### src/rtl/bus_to_axi_lite_pipelined_if.sv
// rtl/bus_to_axi_lite_pipelined_if.sv - MemoryBus interface with word-indexed address and ID tagging
interface MemoryBus #(
    parameter int ADDR_W = 30,
    parameter int DATA_W = 24,
    parameter int ID_W   = 8
);
    logic              msValid;
    logic              msWrite;
    logic [ADDR_W-1:0] msAddress;
    logic [DATA_W-1:0] msData;
    logic [ID_W-1:0]   msID;
    logic              msTaken;
    logic              smValid;
    logic [DATA_W-1:0] smData;
    logic [ID_W-1:0]   smID;
    logic              smTaken;

    modport Slave (
        input  msValid, msWrite, msAddress, msData, msID, smTaken,
        output msTaken, smValid, smData, smID
    );

    modport Master (
        output msValid, msWrite, msAddress, msData, msID, smTaken,
        input  msTaken, smValid, smData, smID
    );
endinterface

### src/rtl/bus_to_axi_lite_pipelined.sv
// rtl/bus_to_axi_lite_pipelined.sv - pipelined MemoryBus slave to AXI4-Lite master bridge; AXIL_ERR_COUNT_EN enables rresp/bresp error counters
module bus_to_axi_lite_pipelined #(
    parameter int ADDR_W     = 32,
    parameter int DATA_W     = 32,
    parameter int BUS_DATA_W = 24,
    parameter int ID_W       = 8,
    parameter int MAX_READS  = 4,
    parameter int MAX_WRITES = 4
) (
    input  logic                clock,
    input  logic                reset,
    MemoryBus.Slave             bus,
    output logic                arvalid,
    input  logic                arready,
    output logic [ADDR_W-1:0]   araddr,
    output logic [2:0]          arprot,
    output logic                awvalid,
    input  logic                awready,
    output logic [ADDR_W-1:0]   awaddr,
    output logic [2:0]          awprot,
    output logic                wvalid,
    input  logic                wready,
    output logic [DATA_W-1:0]   wdata,
    output logic [DATA_W/8-1:0] wstrb,
    input  logic                bvalid,
    output logic                bready,
    input  logic [1:0]          bresp,
    input  logic                rvalid,
    output logic                rready,
    input  logic [DATA_W-1:0]   rdata,
    input  logic [1:0]          rresp,
    output logic [15:0]         rd_err_count,
    output logic [15:0]         wr_err_count
);
    localparam int PW = $clog2(MAX_READS) + 1;
    localparam int CW = $clog2(MAX_WRITES + 1);

    logic [ID_W-1:0]   id_mem [MAX_READS];
    logic [PW-1:0]     wr_ptr, rd_ptr, fifo_count;
    logic              fifo_empty, fifo_full, rd_pop;
    logic              rd_accept, wr_accept, aw_free, w_free, wr_room, b_dec;
    logic [CW-1:0]     wcount;
    logic [ADDR_W-1:0] byte_addr;

    assign byte_addr = {bus.msAddress[ADDR_W-3:0], 2'b00};
    assign arprot    = 3'b000;
    assign awprot    = 3'b000;
    assign wstrb     = '1;
    assign bready    = 1'b1;

    // Full is judged on post-pop occupancy so a push can ride alongside a pop.
    assign fifo_count = wr_ptr - rd_ptr;
    assign fifo_empty = (wr_ptr == rd_ptr);
    assign rd_pop     = rvalid & rready;
    assign fifo_full  = (fifo_count == PW'(MAX_READS)) & !rd_pop;

    assign rready       = bus.smTaken & !fifo_empty;
    assign bus.smValid  = rvalid & !fifo_empty;
    assign bus.smID     = id_mem[rd_ptr[PW-2:0]];
    assign bus.smData   = rdata[BUS_DATA_W-1:0];

    assign aw_free   = !awvalid | awready;
    assign w_free    = !wvalid | wready;
    assign wr_room   = (wcount < CW'(MAX_WRITES)) | bvalid;
    assign rd_accept = bus.msValid & !bus.msWrite & !fifo_full & (!arvalid | arready);
    assign wr_accept = bus.msValid & bus.msWrite & aw_free & w_free & wr_room;
    assign bus.msTaken = rd_accept | wr_accept;
    assign b_dec     = bvalid & (wcount != '0);

    always_ff @(posedge clock) begin
        if (reset) begin
            wr_ptr  <= '0;
            rd_ptr  <= '0;
            arvalid <= 1'b0;
            araddr  <= '0;
        end else begin
            if (rd_accept) begin
                id_mem[wr_ptr[PW-2:0]] <= bus.msID;
                wr_ptr  <= wr_ptr + 1'b1;
                arvalid <= 1'b1;
                araddr  <= byte_addr;
            end else if (arready) begin
                arvalid <= 1'b0;
            end
            if (rd_pop)
                rd_ptr <= rd_ptr + 1'b1;
        end
    end

    always_ff @(posedge clock) begin
        if (reset) begin
            awvalid <= 1'b0;
            wvalid  <= 1'b0;
            awaddr  <= '0;
            wdata   <= '0;
            wcount  <= '0;
        end else begin
            if (wr_accept) begin
                awvalid <= 1'b1;
                wvalid  <= 1'b1;
                awaddr  <= byte_addr;
                wdata   <= DATA_W'(bus.msData);
            end else begin
                if (awready) awvalid <= 1'b0;
                if (wready)  wvalid  <= 1'b0;
            end
            case ({wr_accept, b_dec})
                2'b10:   wcount <= wcount + 1'b1;
                2'b01:   wcount <= wcount - 1'b1;
                default: wcount <= wcount;
            endcase
        end
    end

`ifdef AXIL_ERR_COUNT_EN
    always_ff @(posedge clock) begin
        if (reset) begin
            rd_err_count <= '0;
            wr_err_count <= '0;
        end else begin
            if (rd_pop && rresp != 2'b00 && rd_err_count != 16'hFFFF)
                rd_err_count <= rd_err_count + 1'b1;
            if (bvalid && bresp != 2'b00 && wr_err_count != 16'hFFFF)
                wr_err_count <= wr_err_count + 1'b1;
        end
    end
`else
    assign rd_err_count = '0;
    assign wr_err_count = '0;
`endif

    logic unused_ok;
    assign unused_ok = ^{rdata, rresp, bresp};

    // Responses with nothing outstanding indicate a misbehaving AXI slave.
    always_ff @(posedge clock) begin
        if (!reset) begin
            assert (!(rvalid && fifo_empty));
            assert (!(bvalid && wcount == '0));
        end
    end
endmodule

### src/flat_wrapper.sv
// flat-port wrapper written by rule: the top's interface ports become plain ports
module bus_to_axi_lite_pipelined_flat 
#(
    parameter int ADDR_W     = 32,
    parameter int DATA_W     = 32,
    parameter int BUS_DATA_W = 24,
    parameter int ID_W       = 8,
    parameter int MAX_READS  = 4,
    parameter int MAX_WRITES = 4
)
  (clock, reset, arvalid, arready, araddr, arprot, awvalid, awready, awaddr, awprot, wvalid, wready, wdata, wstrb, bvalid, bready, bresp, rvalid, rready, rdata, rresp, rd_err_count, wr_err_count, bus_msValid, bus_msWrite, bus_msAddress, bus_msData, bus_msID, bus_smTaken, bus_msTaken, bus_smValid, bus_smData, bus_smID);
  MemoryBus #(.ADDR_W(ADDR_W), .DATA_W(DATA_W), .ID_W(ID_W)) bus_i ();
  input  logic clock;
  input  logic reset;
  output logic arvalid;
  input  logic arready;
  output logic [ADDR_W-1:0] araddr;
  output logic [2:0] arprot;
  output logic awvalid;
  input  logic awready;
  output logic [ADDR_W-1:0] awaddr;
  output logic [2:0] awprot;
  output logic wvalid;
  input  logic wready;
  output logic [DATA_W-1:0] wdata;
  output logic [DATA_W/8-1:0] wstrb;
  input  logic bvalid;
  output logic bready;
  input  logic [1:0] bresp;
  input  logic rvalid;
  output logic rready;
  input  logic [DATA_W-1:0] rdata;
  input  logic [1:0] rresp;
  output logic [15:0] rd_err_count;
  output logic [15:0] wr_err_count;
  input wire logic [$bits(bus_i.msValid)-1:0] bus_msValid;
  input wire logic [$bits(bus_i.msWrite)-1:0] bus_msWrite;
  input wire logic [$bits(bus_i.msAddress)-1:0] bus_msAddress;
  input wire logic [$bits(bus_i.msData)-1:0] bus_msData;
  input wire logic [$bits(bus_i.msID)-1:0] bus_msID;
  input wire logic [$bits(bus_i.smTaken)-1:0] bus_smTaken;
  output wire logic [$bits(bus_i.msTaken)-1:0] bus_msTaken;
  output wire logic [$bits(bus_i.smValid)-1:0] bus_smValid;
  output wire logic [$bits(bus_i.smData)-1:0] bus_smData;
  output wire logic [$bits(bus_i.smID)-1:0] bus_smID;
  assign bus_i.msValid = bus_msValid;
  assign bus_i.msWrite = bus_msWrite;
  assign bus_i.msAddress = bus_msAddress;
  assign bus_i.msData = bus_msData;
  assign bus_i.msID = bus_msID;
  assign bus_i.smTaken = bus_smTaken;
  assign bus_msTaken = bus_i.msTaken;
  assign bus_smValid = bus_i.smValid;
  assign bus_smData = bus_i.smData;
  assign bus_smID = bus_i.smID;
  bus_to_axi_lite_pipelined #(.ADDR_W(ADDR_W), .DATA_W(DATA_W), .BUS_DATA_W(BUS_DATA_W), .ID_W(ID_W), .MAX_READS(MAX_READS), .MAX_WRITES(MAX_WRITES)) u_core (.clock(clock), .reset(reset), .bus(bus_i), .arvalid(arvalid), .arready(arready), .araddr(araddr), .arprot(arprot), .awvalid(awvalid), .awready(awready), .awaddr(awaddr), .awprot(awprot), .wvalid(wvalid), .wready(wready), .wdata(wdata), .wstrb(wstrb), .bvalid(bvalid), .bready(bready), .bresp(bresp), .rvalid(rvalid), .rready(rready), .rdata(rdata), .rresp(rresp), .rd_err_count(rd_err_count), .wr_err_count(wr_err_count));
endmodule
### config.mk
export PLATFORM = asap7
export DESIGN_NAME = bus_to_axi_lite_pipelined_flat
export DESIGN_NICKNAME = d
export VERILOG_FILES = /design/src/rtl/bus_to_axi_lite_pipelined_if.sv /design/src/rtl/bus_to_axi_lite_pipelined.sv /design/src/flat_wrapper.sv
export SDC_FILE = /design/constraint.sdc
export NUM_CORES = 1
export LEC_CHECK = 0
export BUFFER_PORTS_ARGS = -buffer_cell BUFx2_ASAP7_75t_R
export CORE_MARGIN = 1
export CORE_UTILIZATION = 55
export CORNER = WC
export DETAILED_ROUTE_END_ITERATION = 6
export PLACE_DENSITY = 0.89
export RECOVER_POWER = 100
export SYNTH_ARGS = -nofsm -noshare
export SYNTH_HDL_FRONTEND = slang
export SYNTH_SLANG_ARGS = --single-unit
### constraint.sdc
# times in ps, capacitances in fF
create_clock -name clock -period 642 [get_ports clock]
set_clock_uncertainty 10 [all_clocks]
set_input_delay 96.3 -clock clock [delete_from_list [all_inputs] [get_ports clock]]
set_output_delay 96.3 -clock clock [all_outputs]
set_load 5 [all_outputs]
* Word-level counts from Yosys, hierarchy flattened
Memory sizes are Yosys's and may differ from the RTL's. A register that Yosys moved wholly into a read port is not among the register bits. Cells that the tools add are included.
Storage, ports and cells: register bits 104, logic and storage cells 61, memories 1, bits in writable memories 32, output and inout bits 185, input bits 118
Operators by class: equality and inequality tests 4, mux-type cells 12, bitwise gates (word level) 17, magnitude comparators 1, add/subtract/negate cells 5, reduce and logical (&&, ||, !) cells 12
Memory list:
- u_core.id_mem | words 4, bits a word 8, rd ports 1, clocked after Yosys merged registers in 1, write ports 1, RTL line bus_to_axi_lite_pipelined.sv:38 | logic [ID_W-1:0] id_mem [MAX_READS];
Operator list (count):
- $and A1 B1 Y1 | 12
- $add A3 B1 Y3 const B | 3
- $mux W1 | 9
- $reduce_bool A2 Y1 | 4
- $logic_not A1 Y1 | 7
- $pmux W3 S2 | 1
- $or A1 B1 Y1 | 5
- $mux W2 | 2
- $eq A3 B3 Y1 | 1
- $eq A3 B3 Y1 const B | 1
- $lt A3 B3 Y1 const B | 1
- $reduce_bool A3 Y1 | 1
- $sub A3 B1 Y3 const B | 1
- $sub A3 B3 Y3 | 1
- $eq A2 B1 Y1 const B | 1
- $eq A2 B2 Y1 const B | 1

* Logic depth before layout (Yosys ltp)
Gate-level depths: netlist of run 1.
depth in word-level cells 12, gate-level depth with buffers 8, mapped depth without buffers 4

* Worst setup path before layout of run 1
OpenSTA, ideal clock, no wires.
path kind in2out, from input arready, to output bus_msTaken, path buffers 1, stages on the path 5, required time 535.7 ps, data arrival time 326.0 ps, slack 209.7 ps, cells stage by stage NOR2x1 OR3x1 BUFx2 OR2x2 NAND2x1
On the way: longest elaborated chain between the ends 3
RTL lines:
- start: declaration | RTL line flat_wrapper.sv:16 | input logic arready;
- $or A1 B1 Y1 | RTL line bus_to_axi_lite_pipelined.sv:65 | assign rd_accept = bus.msValid & !bus.msWrite & !fifo_full & (!arvalid | arready);
- $and A1 B1 Y1 | RTL line bus_to_axi_lite_pipelined.sv:65
- $or A1 B1 Y1 | RTL line bus_to_axi_lite_pipelined.sv:67 | assign bus.msTaken = rd_accept | wr_accept;
- end: declaration | RTL line flat_wrapper.sv:42 | output wire logic [$bits(bus_i.msTaken)-1:0] bus_msTaken;
Every way passes these cells.

* Worst setup path in the final report of run 1
from register u_core.wr_ptr[1], to output bus_msTaken
On the way: longest elaborated chain between the ends 10, elaborated cells on any way between the ends 12, classes of those cells add/sub: 1; eq/ne: 2; bitwise: 6; reduce/logical: 3
RTL lines:
- start: declaration | RTL line bus_to_axi_lite_pipelined.sv:39 | logic [PW-1:0] wr_ptr, rd_ptr, fifo_count;
- start signal: assignment | RTL line bus_to_axi_lite_pipelined.sv:79 | wr_ptr <= wr_ptr + 1'b1;
- parallel branches: the longest is 5 deep, another holds $sub A3 B3 Y3
- $and A1 B1 Y1 * | RTL line bus_to_axi_lite_pipelined.sv:55 | assign fifo_full = (fifo_count == PW'(MAX_READS)) & !rd_pop;
- $logic_not A1 Y1 * | RTL line bus_to_axi_lite_pipelined.sv:65
- $and A1 B1 Y1 * (2 in a row) | RTL line bus_to_axi_lite_pipelined.sv:65
- $or A1 B1 Y1 * | RTL line bus_to_axi_lite_pipelined.sv:67
Every way passes the cells marked *.

==> results of run 1 <==
[cells by family (layout without fill, tap and decap cells)]
group / count (synthesis) / after routing / share of synthesized area (%)
buffers and inverters: 367 / 363 / 23.5
AOI/OAI and AO/OA: 232 / 232 / 24.3
DFF: 138 / 138 / 40.1
and+or+nand+nor: 120 / 120 / 11.2
xor gates and xnor gates: 5 / 5 / 0.815
other: 2 / 55 / 0.0873
[worst max-delay path, delay by kind of cell (launching register included)]
kind / cells / cell delay (ps)
xor+xnor: 1 / 60
buf+inv: 1 / 42
flops: 1 / 115
simple gates: 3 / 150
[cell usage in the layout (no fill, tap or decap), types with 6 or more instances in the layout]
cell type    n
BUFx2      190
DFFHQNx1   137
INVx1      136
OA211x2    103
AO21x1      81
OR3x1       52
TIELOx1     50
OA21x2      38
OR4x1       18
BUFx10      18
NOR2x1      17
NAND2x1     12
AND2x2       6
[layout make-up]
| type | count | area, µm² |
|---|---|---|
| clock buffers | 23 | 4.88 |
| clock inverters | 9 | 1.05 |
| fillers | 894 | 69.8 |
| inverters | 137 | 6.02 |
| multi-input cells | 357 | 36.3 |
| flip-flops and latches | 138 | 40.3 |
| well taps | 98 | 2.86 |
| tie cells | 55 | 2.41 |
| repair buffers | 194 | 14.3 |
[flip-flops by register name, summed over array words and instances, names as in the netlist, named ones only]
register / count
u_core.awaddr: 30
u_core.wr_ptr: 3
u_core.awvalid: 1
u_core.arvalid: 1
u_core.wdata: 32
u_core.rd_ptr: 3
u_core.araddr: 30
u_core.wcount: 3
u_core.wvalid: 1
u_core.id_mem: 32
[power by group]
group	internal, mW	total [mW]	switching [mW]
Sequential	0.234	0.244	0.00982
Clock	0.131	0.216	0.0852
Combinational	0.0567	0.131	0.0734
Total	0.421	0.591	0.168
[final timing paths]
check | from | endpoint | slack (ps) | cells past startpoint
worst max register to register | u_core.wr_ptr[1]$_SDFFE_PP0P_ | u_core.id_mem[2][0]$_DFFE_PP_ | 50 | 5
worst min-delay path | bus_msData[20] | u_core.wdata[20]$_SDFFE_PP0P_ | 11 | 2
worst min register to register | u_core.id_mem[0][1]$_DFFE_PP_ | u_core.id_mem[0][1]$_DFFE_PP_ | 92 | 2
worst max-delay path | u_core.wr_ptr[1]$_SDFFE_PP0P_ | bus_msTaken | 44 | 5
[metrics by stage]
step / hold slack [ps] / cell area [µm²] / setup WS, ps / instances
5_1_grt: 2.03 / 108 / 20.1 / 1011
6_report: 10.9 / 108 / 44.3 / 1011
3_3_place_gp: 90.5 / 102 / 124 / 978
4_1_cts: 7.91 / 108 / 31.8 / 1011
3_5_place_dp: 90.8 / 102 / 125 / 978
2_1_floorplan: 88.8 / 103 / 210 / 917
[metal layers]
layer	wire length (µm)	part of all wire [%]	GRT usage (%)	vias to the layer above
M1	-	-	-	2697
M2	697	34	20.4	3608
M3	929	45	19.2	561
M4	301	15	6.90	174
M5	124	6.0	3.91	18
M6	2	0.097	0.236	0
M7	0	0	0	-
[timing repair]
item | CTS | global route
endpoints found under the hold margin | 1 | 0
setup buffers | 0 | 0
hold buffers | 1 | 0
==> qor.yml, run 1 <==
cts:
  cts_made_buffers: 17
  htree_levels: 4
  clkLatencyLatePin_ps: 123
  cts_root_buf: "BUFx4"
  cts_sinks: 138
  ctsResizeCount: 0
  clockBufferDepth: 2
  cts_tree: "built"
  clk_pin_slew_ps: 25
power_and_ir_drop:
  finalPower_mw: 0.591
  powerDensity_nw_per_um2: 5470
  power.leakage_nw: 1340
  peakVddDrop_mv: 2.22
die:
  die_w_um: 15.5
  floorplan.initialDensity_pct: 56.3
  chipHeight_um: 15.5
  num_rows: 49
  die_area_um2: 240
  coreArea_um2: 178
  io_pins: 303
grt:
  grt-ovfl-total: 0
  grt_pass1_wl_mm: 3.19
  grt_max_degree: 66
  grt_pass1_vias: 6616
  grt_usage_pct: 10.2
sta:
  slew_violations: 97
  setup_viol: 0
  finalCriticalPeriod_ps: 598
  fmaxAchievable_mhz: 1670
  tightestPinTransition_ps: 389
  hold_viol: 0
  finalSetupTns_ps: 0
  relSlewSlack_pct: -21.5
  period_share_pct: 93.1
  grt_setup_unrepaired: "no"
critical_path:
  cp_max_fo: 6
  worstSetupPathType: "register to primary output"
  cp-start-kind: "register"
  worstPathRequired_ps: 536
  path_cells: "XNOR2x1 -> AND4x1 -> OR2x2 -> NAND2x1 -> BUFx2"
  critPathArrivalTime_ps: 491
  slowest_stage: "DFFHQNx1"
  end_kind: "primary output"
  slowest_delay_ps: 115
drt:
  wl_per_cell_um: 2.03
  drtIter0Drc: 203
  via_count: 7058
  viasPerCell: 6.98
  drt_wl_total_mm: 2.06
  drc: 0
  drt-pass1-iter-count: 4
  drtAntennaViolNets: 0
logic_synthesis:
  ys_types: 33
  synth-seq-area-share_pct: 40.1
  netlist_top_cells_count: "BUFx2, DFFHQNx1, INVx1"
  yosys_warnings: 1
  netlist.area_leader.share_pct: 40.1
  synth.cell_area_um2: 100
  synthMostInstantiatedCell: "BUFx2"
  syn_inst: 864
  synth_seq_cells: 138
  syn_area_per_cell_um2: 0.116
  yosys-top-cells-area: "DFFHQNx1, BUFx2, OA211x2"
  ys.flop_type: "DFFHQNx1"
  synthArstFlopShare_pct: 0
  yosysTopAreaCell: "DFFHQNx1"
place:
  gp_congestion: 0.560
  detailed_place_hpwl_mm: 1.43
  portBuffers: 185
layout:
  layout.nets: 1018
  antenna_cells: 0
  fin_util_pct: 60.7
  area_growth_pct: 7.81
  drive_gt1_share_pct: 42.1
flow_run:
  maxCapViolCount: 0
outcome:
  violations: "max-slew violations"
  status: "finished with violations"
min_path:
  hold_class: "primary input to register"
Note: power is estimated with default switching activity, not from simulation.
==> run 2: changes to the inputs <==
ABC_AREA = 1   (was default)
CORE_UTILIZATION = 54   (was 55)
PLACE_DENSITY = 0.88   (was 0.89)
==> qor.yml, run 2 <==
power_and_ir_drop:
  power.leakage_nw: 1410  # was 1340 nW
  internal_power_mw: 0.428  # was 0.421 mW
  seq_power_share_pct: 40.4  # was 41.3%
  powerDensity_nw_per_um2: 5420  # was 5470 nW/µm²
  combPwrFrac_pct: 25.1  # was 22.2%
  pwr-share-clk_pct: 34.5  # was 36.6%
  peakVddDrop_mv: 2.64  # was 2.22 mV
  netSwitchingPower_mw: 0.191  # was 0.168 mW
  switching_share_pct: 30.7  # was 28.5%
drt:
  drtIter0Drc: 152  # was 203
  wl_m4_um: 271  # was 301 µm
  drc: 0  # unchanged
  drtAntennaViolNets: 0  # unchanged
  drt_wl_total_mm: 1.97  # was 2.06 mm
  viasPerCell: 6.26  # was 6.98
  via_count: 6703  # was 7058
  drt-m2-wl_um: 640  # was 697 µm
  dr_wl_m3_um: 915  # was 929 µm
  wl_per_cell_um: 1.84  # was 2.03 µm
  drt-pass1-iter-count: 4  # unchanged
logic_synthesis:
  synth_seq_cells: 138  # unchanged
  ys_types: 26  # was 33
  yosys-top-cells-area: "DFFHQNx1, OA21x2, OAI21x1"  # was DFFHQNx1, BUFx2, OA211x2
  netlist.area_leader.share_pct: 41.9  # was 40.1%
  syn_inst: 772  # was 864
  yosys_warnings: 1  # unchanged
  synth.cell_area_um2: 96.1  # was 100 µm²
  netlist_top_cells_count: "INVx1, DFFHQNx1, OA21x2"  # was BUFx2, DFFHQNx1, INVx1
  synthArstFlopShare_pct: 0  # unchanged
  synth_compound_gate_area_share_pct: 32.0  # was 24.3%
  syn_area_per_cell_um2: 0.124  # was 0.116 µm²
  synthMostInstantiatedCell: "INVx1"  # was BUFx2
  synthSimpleGateAreaFrac_pct: 7.70  # was 11.2%
  synth_xor_area_share_pct: 1.18  # was 0.815%
  ys.flop_type: "DFFHQNx1"  # unchanged
  synth-seq-area-share_pct: 41.9  # was 40.1%
  yosysTopAreaCell: "DFFHQNx1"  # unchanged
  synth_adder_area_share_pct: 0  # unchanged
  synth_comb_area_leader: "compound AO/OA/AOI/OAI gates"  # unchanged
sta:
  relSlewSlack_pct: -15.6  # was -21.5%
  slew_violations: 67  # was 97
  setup_ws_ps: 32.9  # was 44.3 ps
  fmaxAchievable_mhz: 1640  # was 1670 MHz
  setup_viol: 0  # unchanged
  tightestPinTransition_ps: 370  # was 389 ps
  period_share_pct: 94.9  # was 93.1%
  grt_setup_unrepaired: "no"  # unchanged
  finalSetupTns_ps: 0  # unchanged
  hold_viol: 0  # unchanged
  finalCriticalPeriod_ps: 609  # was 598 ps
cts:
  clk_pin_slew_ps: 23  # was 25 ps
  htree_levels: 4  # unchanged
  clockBufferDepth: 2  # unchanged
  cts_sinks: 138  # unchanged
  cts_tree: "built"  # unchanged
  cts_root_buf: "BUFx4"  # unchanged
  cts_made_buffers: 17  # unchanged
  clkLatencyLatePin_ps: 122  # was 123 ps
critical_path:
  slowest_delay_ps: 99  # was 115 ps
  worstSetupPathType: "register to primary output"  # unchanged
  slowest_stage: "DFFHQNx1"  # unchanged
  critPathArrivalTime_ps: 503  # was 491 ps
  end_kind: "primary output"  # unchanged
  r2r_cells: 10  # was 5
  path_cells: "XNOR2x2 -> NAND2x2 -> OAI21x1 -> OAI21x1 -> NAND2x2 -> NAND2x1 -> BUFx2"  # was XNOR2x1 -> AND4x1 -> OR2x2 -> NAND2x1 -> BUFx2
  timing.rr.end: "u_core.araddr[20]$_SDFFE_PP0P_"  # was u_core.id_mem[2][0]$_DFFE_PP_
  worstPathRequired_ps: 536  # about the same
  cp-start-kind: "register"  # unchanged
  cp_max_fo: 7  # was 6
  regToRegStartpoint: "u_core.wr_ptr[0]$_SDFFE_PP0P_"  # was u_core.wr_ptr[1]$_SDFFE_PP0P_
  reg2reg_setup_slack_ps: 36  # was 50 ps
grt:
  grt_pass1_wl_mm: 3.06  # was 3.19 mm
  grt_pass1_vias: 6673  # was 6616
  grt_max_degree: 67  # was 66
  grt_usage_pct: 10.1  # was 10.2%
  grt-ovfl-total: 0  # unchanged
min_path:
  hold_class: "primary input to register"  # unchanged
  min_to: "u_core.arvalid$_SDFFE_PP0P_"  # was u_core.wdata[20]$_SDFFE_PP0P_
  hp-start: "arready"  # was bus_msData[20]
  whs_path_depth: 3  # was 2
place:
  dp_slack_ps: 91.7  # was 125 ps
  detailed_place_hpwl_mm: 1.36  # was 1.43 mm
  portBuffers: 185  # unchanged
  gp_congestion: 0.569  # was 0.560
layout:
  final.fill_count: 861  # was 894
  final_cell_mix: "BUFx2, INVx1, DFFHQNx1"  # was BUFx2, DFFHQNx1, INVx1
  antenna_cells: 0  # unchanged
  layout.nets: 1078  # was 1018
  mostFrequentLayoutCell: "BUFx2"  # unchanged
  drive_gt1_share_pct: 42.8  # was 42.1%
  area_growth_pct: 19.0  # was 7.81%
outcome:
  violations: "max-slew violations"  # unchanged
  status: "finished with violations"  # unchanged
die:
  die_area_um2: 235  # was 240 µm²
  die_w_um: 15.3  # was 15.5 µm
  floorplan.initialDensity_pct: 54.7  # was 56.3%
  coreArea_um2: 176  # was 178 µm²
  num_rows: 49  # unchanged
  chipHeight_um: 15.3  # was 15.5 µm
  io_pins: 303  # unchanged
flow_run:
  maxCapViolCount: 0  # unchanged
[run 2: changes by cell type in the layout (fill, tap and decap cells not counted), sizes merged, moves of 7 or more]
cell	previous run	this run
OR3	52	2
OR4	18	0
BUF	217	257
INV	145	162
AOI211	0	30
OAI21	3	70
OA211	103	2
OA21	38	132
NOR2	17	48
NAND2	12	19
AO21	81	36
[run 2: per-layer routing]
layer / global-route usage (%) / vias to the layer above / part of all wire [%]
M6: 0.166 / 2 / 0.10
M4: 6.54 / 181 / 14
M2: 19.6 / 3374 / 32
M5: 4.52 / 14 / 7.3
M7: 0 / - / 0
M1: - / 2687 / -
M3: 19.3 / 445 / 46
[run 2: kinds of logic after synthesis]
group / count (synthesis)
AOI/OAI and AO/OA: 274
xor gates and xnor gates: 7
buffers and inverters: 272
DFF: 138
other: 2
and+or+nand+nor: 79
[run 2: worst max-delay path: cells and delay by family (launching register included)]
| family | cells | cell delay, ps |
|---|---|---|
| buf+inv | 1 | 47 |
| compound gates | 2 | 77 |
| simple gates | 3 | 86 |
| flops | 1 | 99 |
| xor+xnor | 1 | 68 |
[run 2: power by group through the flow]
stage	clock network (mW)	registers (mW)	logic, mW
3_3_place_gp	0	0.257	0.150
5_1_grt	0.222	0.252	0.163
6_report	0.214	0.250	0.156
2_1_floorplan	0	0.255	0.133
4_1_cts	0.216	0.251	0.154
3_5_place_dp	0	0.257	0.152
[run 2: metrics by stage]
stage / power (mW) / std cells / area [µm²] / utilization [%] / hold WS (ps)
3_5_place_dp: 0.409 / 997 / 106 / 60.2 / 74.6
3_3_place_gp: 0.407 / 997 / 106 / 60.2 / 75.4
6_report: 0.620 / 1071 / 114 / 65.1 / 6.26
4_1_cts: 0.621 / 1054 / 113 / 64.5 / 0.354
2_1_floorplan: 0.389 / 825 / 98.4 / - / 72.5
5_1_grt: 0.636 / 1071 / 114 / 65.1 / 2.88
[run 2: what timing repair did]
action,in CTS,in global routing
endpoints found under the setup margin,0,1
hold buffers,25,5
setup buffers,0,12
endpoints found under the hold margin,25,5
gates resized for setup,0,1
[run 2: cell type report]
class | count | area [µm²] | share of cell area, %
inverters | 154 | 6.78 | 5.93
flip-flops and latches | 138 | 40.3 | 35.2
tie cells | 55 | 2.41 | 2.10
clock buffers | 23 | 4.80 | 4.20
well taps | 98 | 2.86 | 2.50
multi-input cells | 360 | 39.0 | 34.1
clock inverters | 9 | 1.08 | 0.944
repair buffers | 234 | 17.2 | 15.0
[run 2: worst max path at each step]
| stage | to | slack, ps | startpoint | cells after the start |
|---|---|---|---|---|
| floorplan | bus_msTaken | 122 | u_core.rd_ptr[0]$_SDFFE_PP0P_ | 8 |
| global placement | u_core.araddr[16]$_SDFFE_PP0P_ | 99 | u_core.rd_ptr[1]$_SDFFE_PP0P_ | 8 |
| detailed placement | u_core.araddr[21]$_SDFFE_PP0P_ | 92 | u_core.rd_ptr[1]$_SDFFE_PP0P_ | 8 |
| CTS | bus_msTaken | 5 | u_core.rd_ptr[1]$_SDFFE_PP0P_ | 7 |
| global route | u_core.araddr[12]$_SDFFE_PP0P_ | 5 | u_core.wr_ptr[1]$_SDFFE_PP0P_ | 9 |
| finish | bus_msTaken | 33 | u_core.rd_ptr[0]$_SDFFE_PP0P_ | 7 |
==> run 3: changes to the inputs <==
==> constraint.sdc (replaced) <==
# times in ps, capacitances in fF
create_clock -name clock -period 642 [get_ports clock]
set_clock_uncertainty 10 [all_clocks]
set_input_delay 128.4 -clock clock [delete_from_list [all_inputs] [get_ports clock]]
set_output_delay 128.4 -clock clock [all_outputs]
set_load 5 [all_outputs]
==> qor.yml, run 3 (same netlist as run 2, synthesis figures left out) <==
critical_path:
  end_kind: "primary output"  # unchanged
  slowest_stage: "DFFHQNx1"  # unchanged
  slowest_delay_ps: 129  # was 99 ps
  worstPathRequired_ps: 504  # was 536 ps
  cp-start-kind: "register"  # unchanged
  cp_max_fo: 9  # was 7
  worst_path_most_repeated_cell: "AO21x1"
  critPathArrivalTime_ps: 476  # was 503 ps
  path_cells: "INVx1 -> AO21x1 -> AO21x1 -> NAND2x1 -> BUFx2"  # was XNOR2x2 -> NAND2x2 -> OAI21x1 -> OAI21x1 -> NAND2x2 -> NAND2x1 -> BUFx2
  worstSetupPathType: "register to primary output"  # unchanged
sta:
  tightestPinTransition_ps: 387  # was 370 ps
  period_share_pct: 95.8  # was 94.9%
  finalSetupTns_ps: 0  # unchanged
  setup_viol: 0  # unchanged
  slew_violations: 34  # was 67
  hold_viol: 0  # unchanged
  fmaxAchievable_mhz: 1630  # was 1640 MHz
  relSlewSlack_pct: -20.8  # was -15.6%
  grt_setup_unrepaired: "no"  # unchanged
  finalCriticalPeriod_ps: 615  # was 609 ps
flow_run:
  maxCapViolCount: 0  # unchanged
drt:
  wl_per_cell_um: 1.81  # was 1.84 µm
  drtIter0Drc: 114  # was 152
  drt_wl_total_mm: 1.88  # was 1.97 mm
  drt-m2-wl_um: 620  # was 640 µm
  via_count: 6537  # was 6703
  drc: 0  # unchanged
  dr_wl_m3_um: 830  # was 915 µm
  viasPerCell: 6.30  # was 6.26
  drtAntennaViolNets: 0  # unchanged
  wl_m4_um: 276  # was 271 µm
  drt-pass1-iter-count: 4  # unchanged
min_path:
  hold_class: "primary input to register"  # unchanged
layout:
  area_growth_pct: 17.8  # was 19.0%
  mostFrequentLayoutCell: "BUFx2"  # unchanged
  final.fill_count: 908  # was 861
  layout.nets: 1044  # was 1078
  drive_gt1_share_pct: 41.0  # was 42.8%
  final_cell_mix: "BUFx2, INVx1, DFFHQNx1"  # unchanged
  fin_cells: 1037  # was 1071
  antenna_cells: 0  # unchanged
  design_area_um2: 113  # was 114 µm²
grt:
  grt_max_degree: 53  # was 67
  grt_usage_pct: 9.79  # was 10.1%
  grt_pass1_vias: 6325  # was 6673
  grt-ovfl-total: 0  # unchanged
  grt_pass1_wl_mm: 2.93  # was 3.06 mm
power_and_ir_drop:
  powerDensity_nw_per_um2: 5630  # was 5420 nW/µm²
  peakVddDrop_mv: 2.48  # was 2.64 mV
  power.leakage_nw: 1390  # was 1410 nW
place:
  dpl_cell_area_um2: 106  # about the same
  detailed_place_hpwl_mm: 1.35  # was 1.36 mm
  portBuffers: 185  # unchanged
  numPlacedInstances: 999  # was 997
  gp_congestion: 0.569  # about the same
cts:
  cts_tree: "built"  # unchanged
  clkLatencyLatePin_ps: 124  # was 122 ps
  holdBufCountCts: 0  # was 25
  cts_sinks: 138  # unchanged
  htree_levels: 4  # unchanged
  clk_pin_slew_ps: 25  # was 23 ps
  cts_root_buf: "BUFx4"  # unchanged
  clockBufferDepth: 2  # unchanged
  cts_made_buffers: 17  # unchanged
die:
  coreArea_um2: 176  # unchanged
  chipHeight_um: 15.3  # unchanged
  die_w_um: 15.3  # unchanged
  num_rows: 49  # unchanged
  floorplan.initialDensity_pct: 54.7  # unchanged
  die_area_um2: 235  # unchanged
  io_pins: 303  # unchanged
outcome:
  violations: "max-slew violations"  # unchanged
  status: "finished with violations"  # unchanged
==> run 3: changes by cell type in the layout (fill, tap and decap cells not counted), moves of 2 or more <==
cell	previous run	this run
INVx3	4	1
BUFx24	2	4
BUFx10	18	16
BUFx2	231	196
NAND2x2	2	6
CKINVDCx5p33	1	3
NAND2x1	17	13
==> run 3: worst max-delay path: cells and delay by family, from the launching register on <==
| family | cells | cell delay, ps |
|---|---|---|
| compound gates | 2 | 82 |
| buf+inv | 2 | 120 |
| flops | 1 | 129 |
| simple gates | 1 | 22 |
==> run 3: power breakdown <==
group          total (mW)  leakage [nW]  switching, mW  internal (mW)
Combinational       0.153           883         0.0929         0.0590
Clock               0.234           129         0.0885          0.146
Sequential          0.250           379         0.0118          0.238
Total               0.637          1390          0.193          0.443
==> run 3: stage by stage <==
step | setup slack (ps) | util (%) | hold WS, ps | power (mW)
CTS | 4.47 | 64.4 | 26.8 | 0.639
floorplan | 89.4 | - | 72.5 | 0.389
global placement | 104 | 60.3 | 75.1 | 0.407
global route | 4.99 | 64.4 | 22.2 | 0.655
detailed placement | 96.2 | 60.3 | 74.7 | 0.408
finish | 27.2 | 64.4 | 29.0 | 0.637
==> run 3: final timing paths <==
kind | start | endpoint | slack (ps) | depth (start not counted)
min reg2reg | u_core.araddr[10]$_SDFFE_PP0P_ | u_core.araddr[10]$_SDFFE_PP0P_ | 76 | 1
max reg2reg | u_core.awvalid$_SDFFE_PP0P_ | u_core.wdata[8]$_SDFFE_PP0P_ | 36 | 5
min | bus_msAddress[9] | u_core.araddr[11]$_SDFFE_PP0P_ | 29 | 3
max | register | bus_smID[7] | 27 | 5
==> run 3: cell type report <==
type	count	area (µm²)	share of cell area, %
clock buffer	23	5.31	4.69
timing repair buffer	200	14.7	13.0
tie	55	2.41	2.13
clock inverter	9	1.62	1.43
multi-input combinational	360	39.2	34.7
tap	98	2.86	2.52
inverter	154	6.77	5.98
sequential	138	40.3	35.6
==> run 3: repair_timing <==
item | CTS | global route
pin swaps | 0 | 1
resized for setup | 1 | 1
setup buffers | 4 | 2
endpoints found under the setup margin | 1 | 1
==> run 3: metal layers <==
metal	global-route usage (%)	share of wire [%]	vias up
M1	-	-	2620
M4	6.54	15	183
M5	4.91	8.1	14
M3	17.9	44	442
M6	0.166	0.11	0
M2	19.2	33	3278
M7	0	0	-
